File: src/rtl/fetch_unit.sv
// -----------------------------------------------------------------------------
// fetch_unit -- instruction-fetch stage of the 8-bit nRisc core.
//
// Holds the program counter, fetches the instruction at pc from instruction
// memory over a req/ack handshake, keeps it in the instruction register (iReg)
// until the core consumes it, and exports pc+1 to the branch/jump mux chain.
//
// Ports:
//   clock        in   rising-edge system clock
//   reset        in   asynchronous, active-high reset
//   next_pc      in   next PC chosen by MUX5; sampled when advance is accepted
//   advance      in   core has consumed instr; load next_pc and fetch again
//   imem_req     out  fetch request to instruction memory
//   imem_addr    out  fetch address (always pc)
//   imem_ack     in   memory returns data this cycle
//   imem_data    in   instruction word, valid with imem_ack
//   instr        out  instruction register contents
//   instr_valid  out  instr holds the instruction at pc
//   pc           out  current program counter
//   pc_plus1     out  pc + 1 modulo 2^WIDTH (combinational)
//   halted       out  sticky; halt opcode consumed
//   fetch_err    out  sticky; fetch timed out waiting for imem_ack
// -----------------------------------------------------------------------------
module fetch_unit #(
    parameter int              WIDTH       = 8,
    parameter logic [WIDTH-1:0] RESET_PC    = '0,
    parameter logic [WIDTH-1:0] HALT_OPCODE = '1,
    parameter int              TIMEOUT     = 15
) (
    input  logic             clock,
    input  logic             reset,
    input  logic [WIDTH-1:0] next_pc,
    input  logic             advance,
    output logic             imem_req,
    output logic [WIDTH-1:0] imem_addr,
    input  logic             imem_ack,
    input  logic [WIDTH-1:0] imem_data,
    output logic [WIDTH-1:0] instr,
    output logic             instr_valid,
    output logic [WIDTH-1:0] pc,
    output logic [WIDTH-1:0] pc_plus1,
    output logic             halted,
    output logic             fetch_err
);

    typedef enum logic [2:0] {
        IDLE,
        FETCH,
        HOLD,
        HALTED,
        ERROR
    } state_t;

    state_t     state;
    logic [7:0] wait_cnt;   // consecutive no-ack FETCH cycles; TIMEOUT fits in 8 bits
    logic [7:0] wait_next;

    assign wait_next = wait_cnt + 8'd1;

    // Request is decoded straight from state so an asynchronous reset drops it
    // immediately, without waiting for a clock edge.
    assign imem_req  = (state == FETCH);
    assign imem_addr = pc;
    assign pc_plus1  = pc + WIDTH'(1);

    // NOTE: every register here is sequential state, so all assignments in this
    // block are non-blocking; mixing in blocking writes would make the result
    // depend on statement order and simulate differently from the netlist.
    always_ff @(posedge clock or posedge reset) begin
        if (reset) begin
            state       <= IDLE;
            pc          <= RESET_PC;
            instr       <= '0;
            instr_valid <= 1'b0;
            halted      <= 1'b0;
            fetch_err   <= 1'b0;
            wait_cnt    <= 8'd0;
        end else begin
            unique case (state)
                // One idle cycle after reset before the first request.
                IDLE: begin
                    state <= FETCH;
                end

                FETCH: begin
                    // Ack wins over a timeout reached in the same cycle.
                    if (imem_ack) begin
                        instr       <= imem_data;
                        instr_valid <= 1'b1;
                        wait_cnt    <= 8'd0;
                        state       <= HOLD;
                    end else if (wait_next == 8'(TIMEOUT)) begin
                        wait_cnt  <= wait_next;
                        fetch_err <= 1'b1;
                        state     <= ERROR;
                    end else begin
                        wait_cnt <= wait_next;
                    end
                end

                HOLD: begin
                    if (advance) begin
                        instr_valid <= 1'b0;
                        wait_cnt    <= 8'd0;
                        if (instr == HALT_OPCODE) begin
                            halted <= 1'b1;
                            state  <= HALTED;
                        end else begin
                            pc    <= next_pc;
                            state <= FETCH;
                        end
                    end
                end

                // Absorbing; only reset leaves these states.
                HALTED, ERROR: begin
                    state <= state;
                end

                default: begin
                    state <= IDLE;
                end
            endcase
        end
    end

endmodule

File: config.mk
export PLATFORM = ihp-sg13g2
export DESIGN_NAME = fetch_unit
export DESIGN_NICKNAME = d
export VERILOG_FILES = /design/src/rtl/fetch_unit.sv
export SDC_FILE = /design/constraint.sdc
export NUM_CORES = 1
export LEC_CHECK = 0
export ABC_CLOCK_PERIOD_IN_PS = 1400
export BUFFER_PORTS_ARGS = -buffer_cell sg13g2_buf_2
export CORE_MARGIN = 17
export CORE_UTILIZATION = 51
export DETAILED_ROUTE_END_ITERATION = 6
export PLACE_DENSITY_LB_ADDON = 0.25
export SETUP_SLACK_MARGIN = 0.05
export SYNTH_ARGS = -nofsm -noshare
export SYNTH_HDL_FRONTEND = slang
export SYNTH_SLANG_ARGS = --single-unit
File: constraint.sdc
create_clock -name clock -period 1.4 [get_ports clock]
set_input_delay 0.21 -clock clock [delete_from_list [all_inputs] [get_ports clock]]
set_output_delay 0.21 -clock clock [all_outputs]
set_load 0.03 [all_outputs]
==> results of run 1 <==
[repair_timing]
item | CTS | global route
hold buffers | 0 | 0
gates resized for setup | 1 | 4
setup endpoints to repair | 2 | 3
pin swaps | 1 | 3
setup buffers | 1 | 7
[power breakdown]
part	switching (uW)	internal (uW)	total (uW)
Clock	202	239	441
Sequential	197	1570	1770
Combinational	902	588	1490
[per-layer routing]
layer / vias up / share of wire, %
Metal5: - / 0
Metal4: 0 / 0.67
Metal3: 14 / 45
Metal2: 636 / 55
Metal1: 678 / -
[synth_stat cells]
library cell	number	area share, %
dfrbpq_1	30	53
mux2_1	18	12
inv_1	11	2.1
buf_1	8	2.1
nor2_1	8	2.1
o21ai_1	8	2.6
nand2_1	7	1.8
nand4_1	7	2.7
nor3_1	7	2.3
xnor2_1	6	3.1
nand2b_1	5	1.6
or2_1	5	1.6
a21o_1	4	1.8
a21oi_1	4	1.3
and2_1	3	0.98
nand3_1	3	0.98
nand3b_1	3	1.4
a221oi_1	2	1.0
buf_2	2	0.65
buf_4	2	1.0
nor3_2	2	1.2
nor4_1	2	0.78
xor2_1	2	1.0
a21oi_2	1	0.52
nor2b_1	1	0.33
or3_1	1	0.46
[path summary, 6_finish.rpt]
kind | depth (start not counted) | to | slack (ns) | startpoint
max | 6 | pc_plus1[7] | 0.1 | imem_addr[0]
min | 2 | imem_addr[7] | 0.18 | next_pc[7]
max reg2reg | 5 | instr[7] | 0.27 | state[1]
min reg2reg | 1 | halted | 0.31 | halted
max in group asynchronous | 3 | instr[3] | 0.80 | reset
min in group asynchronous | 2 | imem_addr[3] | 0.29 | reset
[state kept, by name, summed over array words and instances (netlist names)]
| name | flops |
|---|---|
| fetch_err | 1 |
| imem_addr | 8 |
| instr | 8 |
| instr_valid | 1 |
| halted | 1 |
| state | 3 |
| wait_cnt | 8 |
[layout make-up]
| class | count | area share (%) |
|---|---|---|
| flip-flops and latches | 30 | 42.80 |
| multi-input cells | 99 | 33.65 |
| repair buffers | 70 | 17.72 |
| clock buffers | 9 | 3.785 |
| inverters | 11 | 1.735 |
| clock inverters | 2 | 0.3155 |
[stage by stage]
stage               total power [uW]  hold slack [ns]  cell area, sq um
floorplan                       2724           0.3100              2789
global placement                3163           0.2966              3235
detailed placement              3207           0.2993              3235
CTS                             3666           0.1765              3391
global route                    3883           0.1634              3451
finish                          3700           0.1830              3451
[layout by cell type, fill, tap and decap left out]
cell      instances
nand2_1           7
a21o_1            4
or3_1             1
nor3_1            6
mux2_1           18
nor4_1            2
dfrbpq_2          4
dfrbpq_1         26
nand3_1           3
buf_1            13
and2_1            3
nor2_1            8
xor2_1            2
nand4_1           7
or2_1             5
xnor2_1           6
buf_4             9
inv_1            13
o21ai_1           8
nand2b_1          5
nor3_2            3
nand3b_1          3
nor2b_1           1
buf_2            57
a21oi_1           4
a21oi_2           1
a221oi_1          2
[kinds of logic (layout without fill, tap and decap cells)]
family	Yosys count	count (layout)	synth area share, %
AO/OA/AOI/OAI	19	19	7.287
XOR/XNOR	8	8	4.164
AND/OR/NAND/NOR	54	54	18.22
buffers and inverters	23	92	5.921
multiplexers	18	18	11.71
flip-flops	30	30	52.70
==> reports/results.ini, run 1 <==
[status]
outcome=completed

[clock_tree]
clock-sinks=30
numCtsBuffers=9
clk_pin_slew_worst_paths_ns=0.04
clk_path_buf_depth=2
htreeDepth=3
clock_latency_ns=0.22
cts-root-buf=buf_4
cts_tree=built

[flow_run]
timing.max_cap.violations=0

[cells_and_area]
regArea_sq_mm=0.001477
antenna_cells=0
post_route_cells_drive_above_1_share_pct=33.48
stdcell_count=221
fillers=276
fin_nets=241
multi_input_area_sq_mm=0.001161
final_util_pct=65.43
area_delta_synth_final_pct=23.75

[place]
dp.cells=202
dp_slack_ns=0.2215
port-buffer-count=55
dp_hpwl_mm=4.298
gp_congestion=0.4771

[timing]
setup_viol=0
clock_skew_ns=0.004863
max_freq_mhz=766.9
fin_tns_setup_ns=0
rsz0062_at_grt=false
final_hold_viol_count=0
slew_violations=0
finalCritPeriodShare_pct=93.13
worst_slack_ns=0.09611
tightest_slew_ns=0.3643
drv_fanout=0
slew_headroom_pct=85.47
min_period_ns=1.304

[critical_path]
crit_chain=nand4_1 > buf_2 > nor3_2 > nand2_1 > xnor2_1 > buf_2
cpMostUsedCell=buf_2
worst_ep_required_time_ns=1.19
end_kind=output pin
path_delay_family=simple AND/OR/NAND/NOR gates
start_kind=register
max_stage_delay_ns=0.22
cp_max_fo=6
crit_buf_inv=2
critPathSlowestCell=dfrbpq_2
crit_type=register to output pin
crit_arrival_ns=1.09

[global_routing]
track_usage_pct=7.012
gr-usage-metal4_pct=0
overflow=0
gr-usage-metal3_pct=10.31
grt_max_degree=9
grt_pass1_wl_mm=8.560
grt.busiest_layer=Metal2
grt_antenna_before_repair=0
grt_pass1_vias=1324
grt_use_metal2_pct=18.79

[die]
pin_count=56
rows=19
die_area_sq_mm=0.01165
core_sq_mm=0.005274
die_w_microns=107.9
taps=0
start_util_pct=52.87
die_h_microns=107.9

[logic_synthesis]
synth_area_sq_mm=0.002789
netlist_instances=152
syn_area_per_cell_sq_um=18.35
synth-seq-cells=30
synth_nets=172
yosysWarnings=1
seq_area_frac_synth_pct=52.70
synth_cell_types=26

[drt]
drt-pass1-iter-count=4
viasPerCell=6.009
metal4_length_microns=38
drt_iter0_drc=79
wl_per_cell_microns=25.50
drc=0
ant_nets=0
totalWireLength_mm=5.635
wl_metal3_mm=2.518
wl_metal2_mm=3.078
vias=1328

[pwr]
ir_drop_uv=6962
power_density_mw_per_mm2=1072
p_leak_uw=0.1328

[worst_hold_path]
hold_path_class=primary input to register

Power figures use the tool's default switching activity.
==> inputs of run 2 (changes only) <==
--- a/config.mk
+++ b/config.mk
@@ -5,8 +5,9 @@
 export SDC_FILE = /design/constraint.sdc
 export NUM_CORES = 1
 export LEC_CHECK = 0
-export ABC_CLOCK_PERIOD_IN_PS = 1400
+export ABC_CLOCK_PERIOD_IN_PS = 1200
 export BUFFER_PORTS_ARGS = -buffer_cell sg13g2_buf_2
+export CAP_MARGIN = 20
 export CORE_MARGIN = 17
 export CORE_UTILIZATION = 51
 export DETAILED_ROUTE_END_ITERATION = 6
==> constraint.sdc (replaced) <==
create_clock -name clock -period 1.2 [get_ports clock]
set_input_delay 0.18 -clock clock [delete_from_list [all_inputs] [get_ports clock]]
set_output_delay 0.18 -clock clock [all_outputs]
set_load 0.03 [all_outputs]
==> run 2 against run 1 <==
  * First-iteration DRC count fell by 23%
  * Clock power rose by 29%
  * Non-clock buffer count rose by 2
  * Register-to-register slack got worse by 0.15 ns
  * Highest routed layer unchanged
  * Setup slack got worse by 0.090 ns
  * Die area did not move
  * Sequential share of layout area fell by 1.1 points
  * Core utilization rose by 1.8 points
  * Wire length fell by 1.7%
  * Largest cell class unchanged
==> reports/results.ini, run 2 (synthesized netlist as in run 1, its figures left out) <==
[drt]
viasPerCell=5.614  ; -6.6%
wl_per_cell_microns=24.31  ; -4.7%
drt-pass1-iter-count=4  ; unchanged
ant_nets=0  ; unchanged
drt_iter0_drc=61  ; -23%
totalWireLength_mm=5.542  ; -1.7%
vias=1280  ; -3.6%
wl_metal2_mm=3.109  ; +1.0%
wl_metal3_mm=2.365  ; -6.1%
drc=0  ; unchanged
metal4_length_microns=67  ; +76%

[pwr]
p_leak_uw=0.1330  ; +0.11%
finalPower_uw=4395  ; +19%
power_density_mw_per_mm2=1240  ; +16%
ir_drop_uv=9526  ; +37%

[timing]
setup_viol=0  ; unchanged
rsz0062_at_grt=true
slew_headroom_pct=90.63  ; +5.2 points
max_freq_mhz=837.6
final_hold_viol_count=0  ; unchanged
clock_skew_ns=0.003145  ; -0.001718 ns
tightest_slew_ns=0.2350  ; -0.1292 ns
slew_violations=0  ; unchanged
drv_fanout=0  ; unchanged
finalCritPeriodShare_pct=99.49
min_period_ns=1.194

[cells_and_area]
post_route_cells_drive_above_1_share_pct=35.53  ; +2.0 points
antenna_cells=0  ; unchanged
fillers=249  ; -9.8%
layout_commonest_cell=buf_2
final_cell_mix=57 x buf_2, 25 x dfrbpq_1, 18 x mux2_1, 18 x buf_1, 13 x inv_1
area_delta_synth_final_pct=27.07
regArea_sq_mm=0.001479  ; +0.12%
multi_input_area_sq_mm=0.001178  ; +1.4%
final_util_pct=67.18  ; +1.8 points
fin_nets=243  ; +0.83%

[clock_tree]
numCtsBuffers=9  ; unchanged
htreeDepth=3  ; unchanged
clock_latency_ns=0.22  ; about the same
cts_tree=built
clock-sinks=30  ; unchanged
clk_path_buf_depth=2  ; unchanged
cts-root-buf=buf_4
clk_pin_slew_worst_paths_ns=0.04  ; about the same

[die]
core_sq_mm=0.005274  ; unchanged
die_h_microns=107.9  ; unchanged
die_area_sq_mm=0.01165  ; unchanged
taps=0  ; unchanged
die_w_microns=107.9  ; unchanged
rows=19  ; unchanged
pin_count=56  ; unchanged
start_util_pct=52.87  ; unchanged

[critical_path]
crit_arrival_ns=1.01  ; -0.08 ns
crit_type=register to output pin
start_kind=register
cp_max_fo=2  ; -4
end_kind=output pin
worst_ep_required_time_ns=1.02  ; -0.17 ns

[global_routing]
grt_antenna_before_repair=0  ; unchanged
grt_max_degree=9  ; unchanged
grt_pass1_vias=1310  ; -1.1%
track_usage_pct=7.114  ; +0.10 points
grt_pass1_wl_mm=8.589  ; +0.34%
overflow=0  ; unchanged

[place]
gp_congestion=0.5479  ; +15%
port-buffer-count=55  ; unchanged
dp_hpwl_mm=4.347  ; +1.1%

[flow_run]
timing.max_cap.violations=0  ; unchanged

[status]
outcome=completed

[worst_hold_path]
hold_path_class=primary input to register

==> run 2: where the power goes <==
group / internal (uW) / switching [uW]
logic: 708 / 1090
registers: 1840 / 193
clock network: 325 / 244
total: 2870 / 1520
==> run 2: path summary, 6_finish.rpt <==
path | cells past startpoint | endpoint | slack [ns] | startpoint
setup reg to reg | 5 | wait_cnt[5] | 0.12 | state[0]
setup / recovery | 5 | pc_plus1[7] | 0.006 | imem_addr[0]
hold / removal | 2 | imem_addr[7] | 0.15 | next_pc[7]
hold reg to reg | 1 | halted | 0.31 | halted
max in group asynchronous | 4 | halted | 0.58 | reset
min in group asynchronous | 2 | imem_addr[4] | 0.24 | reset
==> run 2: what timing repair did <==
action,in CTS,in global routing
hold buffers,0,0
cloned,0,0
resized for setup,2,5
setup buffers,6,2
pin swaps,4,3
setup endpoints to repair,11,16
==> run 2: metal layers <==
| metal | GRT usage (%) | vias up | part of all wire (%) |
|---|---|---|---|
| Metal1 | - | 691 | - |
| Metal4 | 0 | 0 | 1.2 |
| Metal3 | 10.44 | 16 | 43 |
| Metal2 | 19.09 | 573 | 56 |
| Metal5 | 0 | - | 0 |
==> run 2: through the flow <==
stage               worst slack [ns]  cells  hold slack, ns  instance area [sq um]  setup TNS, ns
detailed placement           0.03870    204          0.2966                   3262              0
global placement             0.08912    204          0.2977                   3262              0
global route                -0.07050    228          0.1238                   3544        -0.2100
floorplan                    0.09193    152          0.3092                   2800              0
CTS                         -0.01205    226          0.1413                   3511       -0.01205
finish                      0.006084    228          0.1514                   3544              0
==> run 2: cell type report <==
type	count	share of cell area, %
inverters	11	1.690
multi-input cells	99	33.23
flip-flops and latches	30	41.73
repair buffers	72	18.33
clock buffers	14	4.711
clock inverters	2	0.3072
==> run 2: worst max-delay path, stage by stage (launching register included) <==
cell and delay (ns):
dfrbpq_2 0.19, nand4_1 0.16, nor3_2 0.15, nand2_2 0.08, xnor2_1 0.10, buf_2 0.12
==> inputs of run 3 (changes only) <==
--- a/config.mk
+++ b/config.mk
@@ -9,9 +9,9 @@
 export BUFFER_PORTS_ARGS = -buffer_cell sg13g2_buf_2
 export CAP_MARGIN = 20
 export CORE_MARGIN = 17
-export CORE_UTILIZATION = 51
+export CORE_UTILIZATION = 40
 export DETAILED_ROUTE_END_ITERATION = 6
-export PLACE_DENSITY_LB_ADDON = 0.25
+export PLACE_DENSITY = 0.66
 export SETUP_SLACK_MARGIN = 0.05
 export SYNTH_ARGS = -nofsm -noshare
 export SYNTH_HDL_FRONTEND = slang
==> run 3 against run 2 <==
  * Non-clock buffer count unchanged
  * Sequential share of layout area up 0.077 points
  * Critical path type unchanged
  * Fmax down 0.37%
==> reports/results.ini, run 3 (synthesized netlist as in run 1, its figures left out) <==
[place]
dp_hpwl_mm=4.425  ; +1.8%
gp_congestion=0.5025  ; -8.3%
place_area_sq_mm=0.003291  ; +0.89%
port-buffer-count=55  ; unchanged
dp_slack_ns=0.1318  ; +0.09308 ns

[critical_path]
rrSetupSlack_ns=0.13  ; about the same
crit_arrival_ns=1.02  ; about the same
crit_type=register to output pin
start_kind=register
cp_max_fo=2  ; unchanged
worst_ep_required_time_ns=1.02  ; about the same
reg2reg_from=state[0]
reg2reg_depth=6  ; +1
max_stage_delay_ns=0.19  ; about the same
crit_chain=nand4_1 > nor3_2 > nand2_2 > xnor2_1 > buf_2
critPathSlowestCell=dfrbpq_2
r2r_end=wait_cnt[3]
end_kind=output pin

[clock_tree]
clock-sinks=30  ; unchanged
clock_latency_ns=0.22  ; about the same
cts-root-buf=buf_4
htreeDepth=3  ; unchanged
ctsHoldBuffers=0  ; unchanged
clk_path_buf_depth=2  ; unchanged
numCtsBuffers=9  ; unchanged
clk_pin_slew_worst_paths_ns=0.04  ; about the same
cts_tree=built

[global_routing]
overflow=0  ; unchanged
grt_pass1_vias=1375  ; +5.0%
track_usage_pct=5.976  ; -1.1 points
grt_max_degree=9  ; unchanged
grt_antenna_before_repair=0  ; unchanged
grt_pass1_wl_mm=8.935  ; +4.0%

[timing]
drv_fanout=0  ; unchanged
hold_slack_ns=0.1464  ; -0.005011 ns
finalCritPeriodShare_pct=99.87  ; +0.37 points
max_freq_mhz=834.5  ; -0.37%
setup_viol=0  ; unchanged
worst_slack_ns=0.001608  ; -0.004476 ns
tightest_slew_ns=0.2234  ; -0.01167 ns
slew_violations=0  ; unchanged
rsz0062_at_grt=true
slew_headroom_pct=91.09  ; +0.47 points
min_period_ns=1.198  ; +0.004476 ns
clock_skew_ns=0.005582  ; +0.002437 ns
fin_tns_setup_ns=0  ; unchanged
final_hold_viol_count=0  ; unchanged

[cells_and_area]
layout_commonest_cell=buf_2
area_delta_synth_final_pct=26.68
fin_nets=243  ; unchanged
final_cell_mix=56 x buf_2, 26 x dfrbpq_1, 18 x mux2_1, 18 x buf_1, 13 x inv_1
antenna_cells=0  ; unchanged
final_util_pct=53.59  ; -14 points
post_route_cells_drive_above_1_share_pct=34.65  ; -0.88 points
fin_area_sq_mm=0.003533  ; -0.31%
fillers=392  ; +57%

[pwr]
p_leak_uw=0.2069  ; +56%
power_density_mw_per_mm2=1239  ; -0.12%
ir_drop_uv=8871  ; -6.9%

[die]
pin_count=56  ; unchanged
die_h_microns=117.5  ; +8.8%
rows=21  ; +2
die_area_sq_mm=0.01381  ; +18%
start_util_pct=42.31  ; -11 points
taps=0  ; unchanged
core_sq_mm=0.006592  ; +25%
die_w_microns=117.5  ; +8.8%

[worst_hold_path]
min_from=imem_data[5]
hold_path_class=primary input to register
hold_depth=2  ; unchanged
min_to=instr[5]

[flow_run]
timing.max_cap.violations=0  ; unchanged

[drt]
wl_per_cell_microns=25.22  ; +3.8%
totalWireLength_mm=5.751  ; +3.8%
drt_iter0_drc=97  ; +59%
drc=0  ; unchanged
drt-pass1-iter-count=4  ; unchanged
vias=1296  ; +1.3%
viasPerCell=5.684  ; +1.3%
ant_nets=0  ; unchanged

[status]
outcome=completed

## run 3: cell count changes in the layout (fill, tap and decap cells not counted)
cell,change
dfrbpq_1,+1
nand2b_1,+1
buf_8,-1
buf_2,-1
buf_4,+2
nand2b_2,-1
dfrbpq_2,-1
## run 3: what timing repair did
action,4_1_cts,5_1_grt
pin swaps,3,3
setup buffers,4,1
setup endpoints to repair,3,16
gates resized for setup,2,2
## run 3: how the worst max path moves through the flow
stage | cells after the start | endpoint | from
after global routing | 5 | pc_plus1[7] | imem_addr[0]
after global placement | 5 | halted | advance
final | 5 | pc_plus1[7] | imem_addr[0]
after detailed placement | 4 | imem_addr[5] | state[1]
after floorplan | 4 | pc_plus1[7] | imem_addr[0]
after CTS | 5 | pc_plus1[7] | imem_addr[3]
## run 3: critical path, delay by kind of cell, from the launching register on
kind | cells | cell delay [ns]
xor+xnor | 1 | 0.10
buf+inv | 1 | 0.12
flops | 1 | 0.19
simple gates | 3 | 0.40
## run 3: cell type report
| cell class | count | area, sq um | area share (%) |
|---|---|---|---|
| Clock inverter | 2 | 10.89 | 0.3082 |
| Timing Repair Buffer | 72 | 645.9 | 18.28 |
| Inverter | 11 | 59.88 | 1.695 |
| Clock buffer | 14 | 166.9 | 4.725 |
| Multi-Input combinational cell | 99 | 1172 | 33.18 |
| Sequential cell | 30 | 1477 | 41.81 |
## run 3: where the power goes
part | switching (uW) | internal (uW)
Sequential | 194 | 1830
Clock | 247 | 325
Combinational | 1080 | 692
## run 3: metrics by stage
stage          std cells  power, uW
2_1_floorplan        152       3195
3_3_place_gp         207       3729
5_1_grt              228       4596
6_report             228       4377
4_1_cts              227       4390
3_5_place_dp         207       3773
## run 3: metal layers
layer   part of all wire, %  global-route usage, %  routed length [microns]
Metal2                   54                  15.07                     3100
Metal3                   46                  9.523                     2619
Metal4                 0.54                      0                       31
Metal5                    0                      0                        0
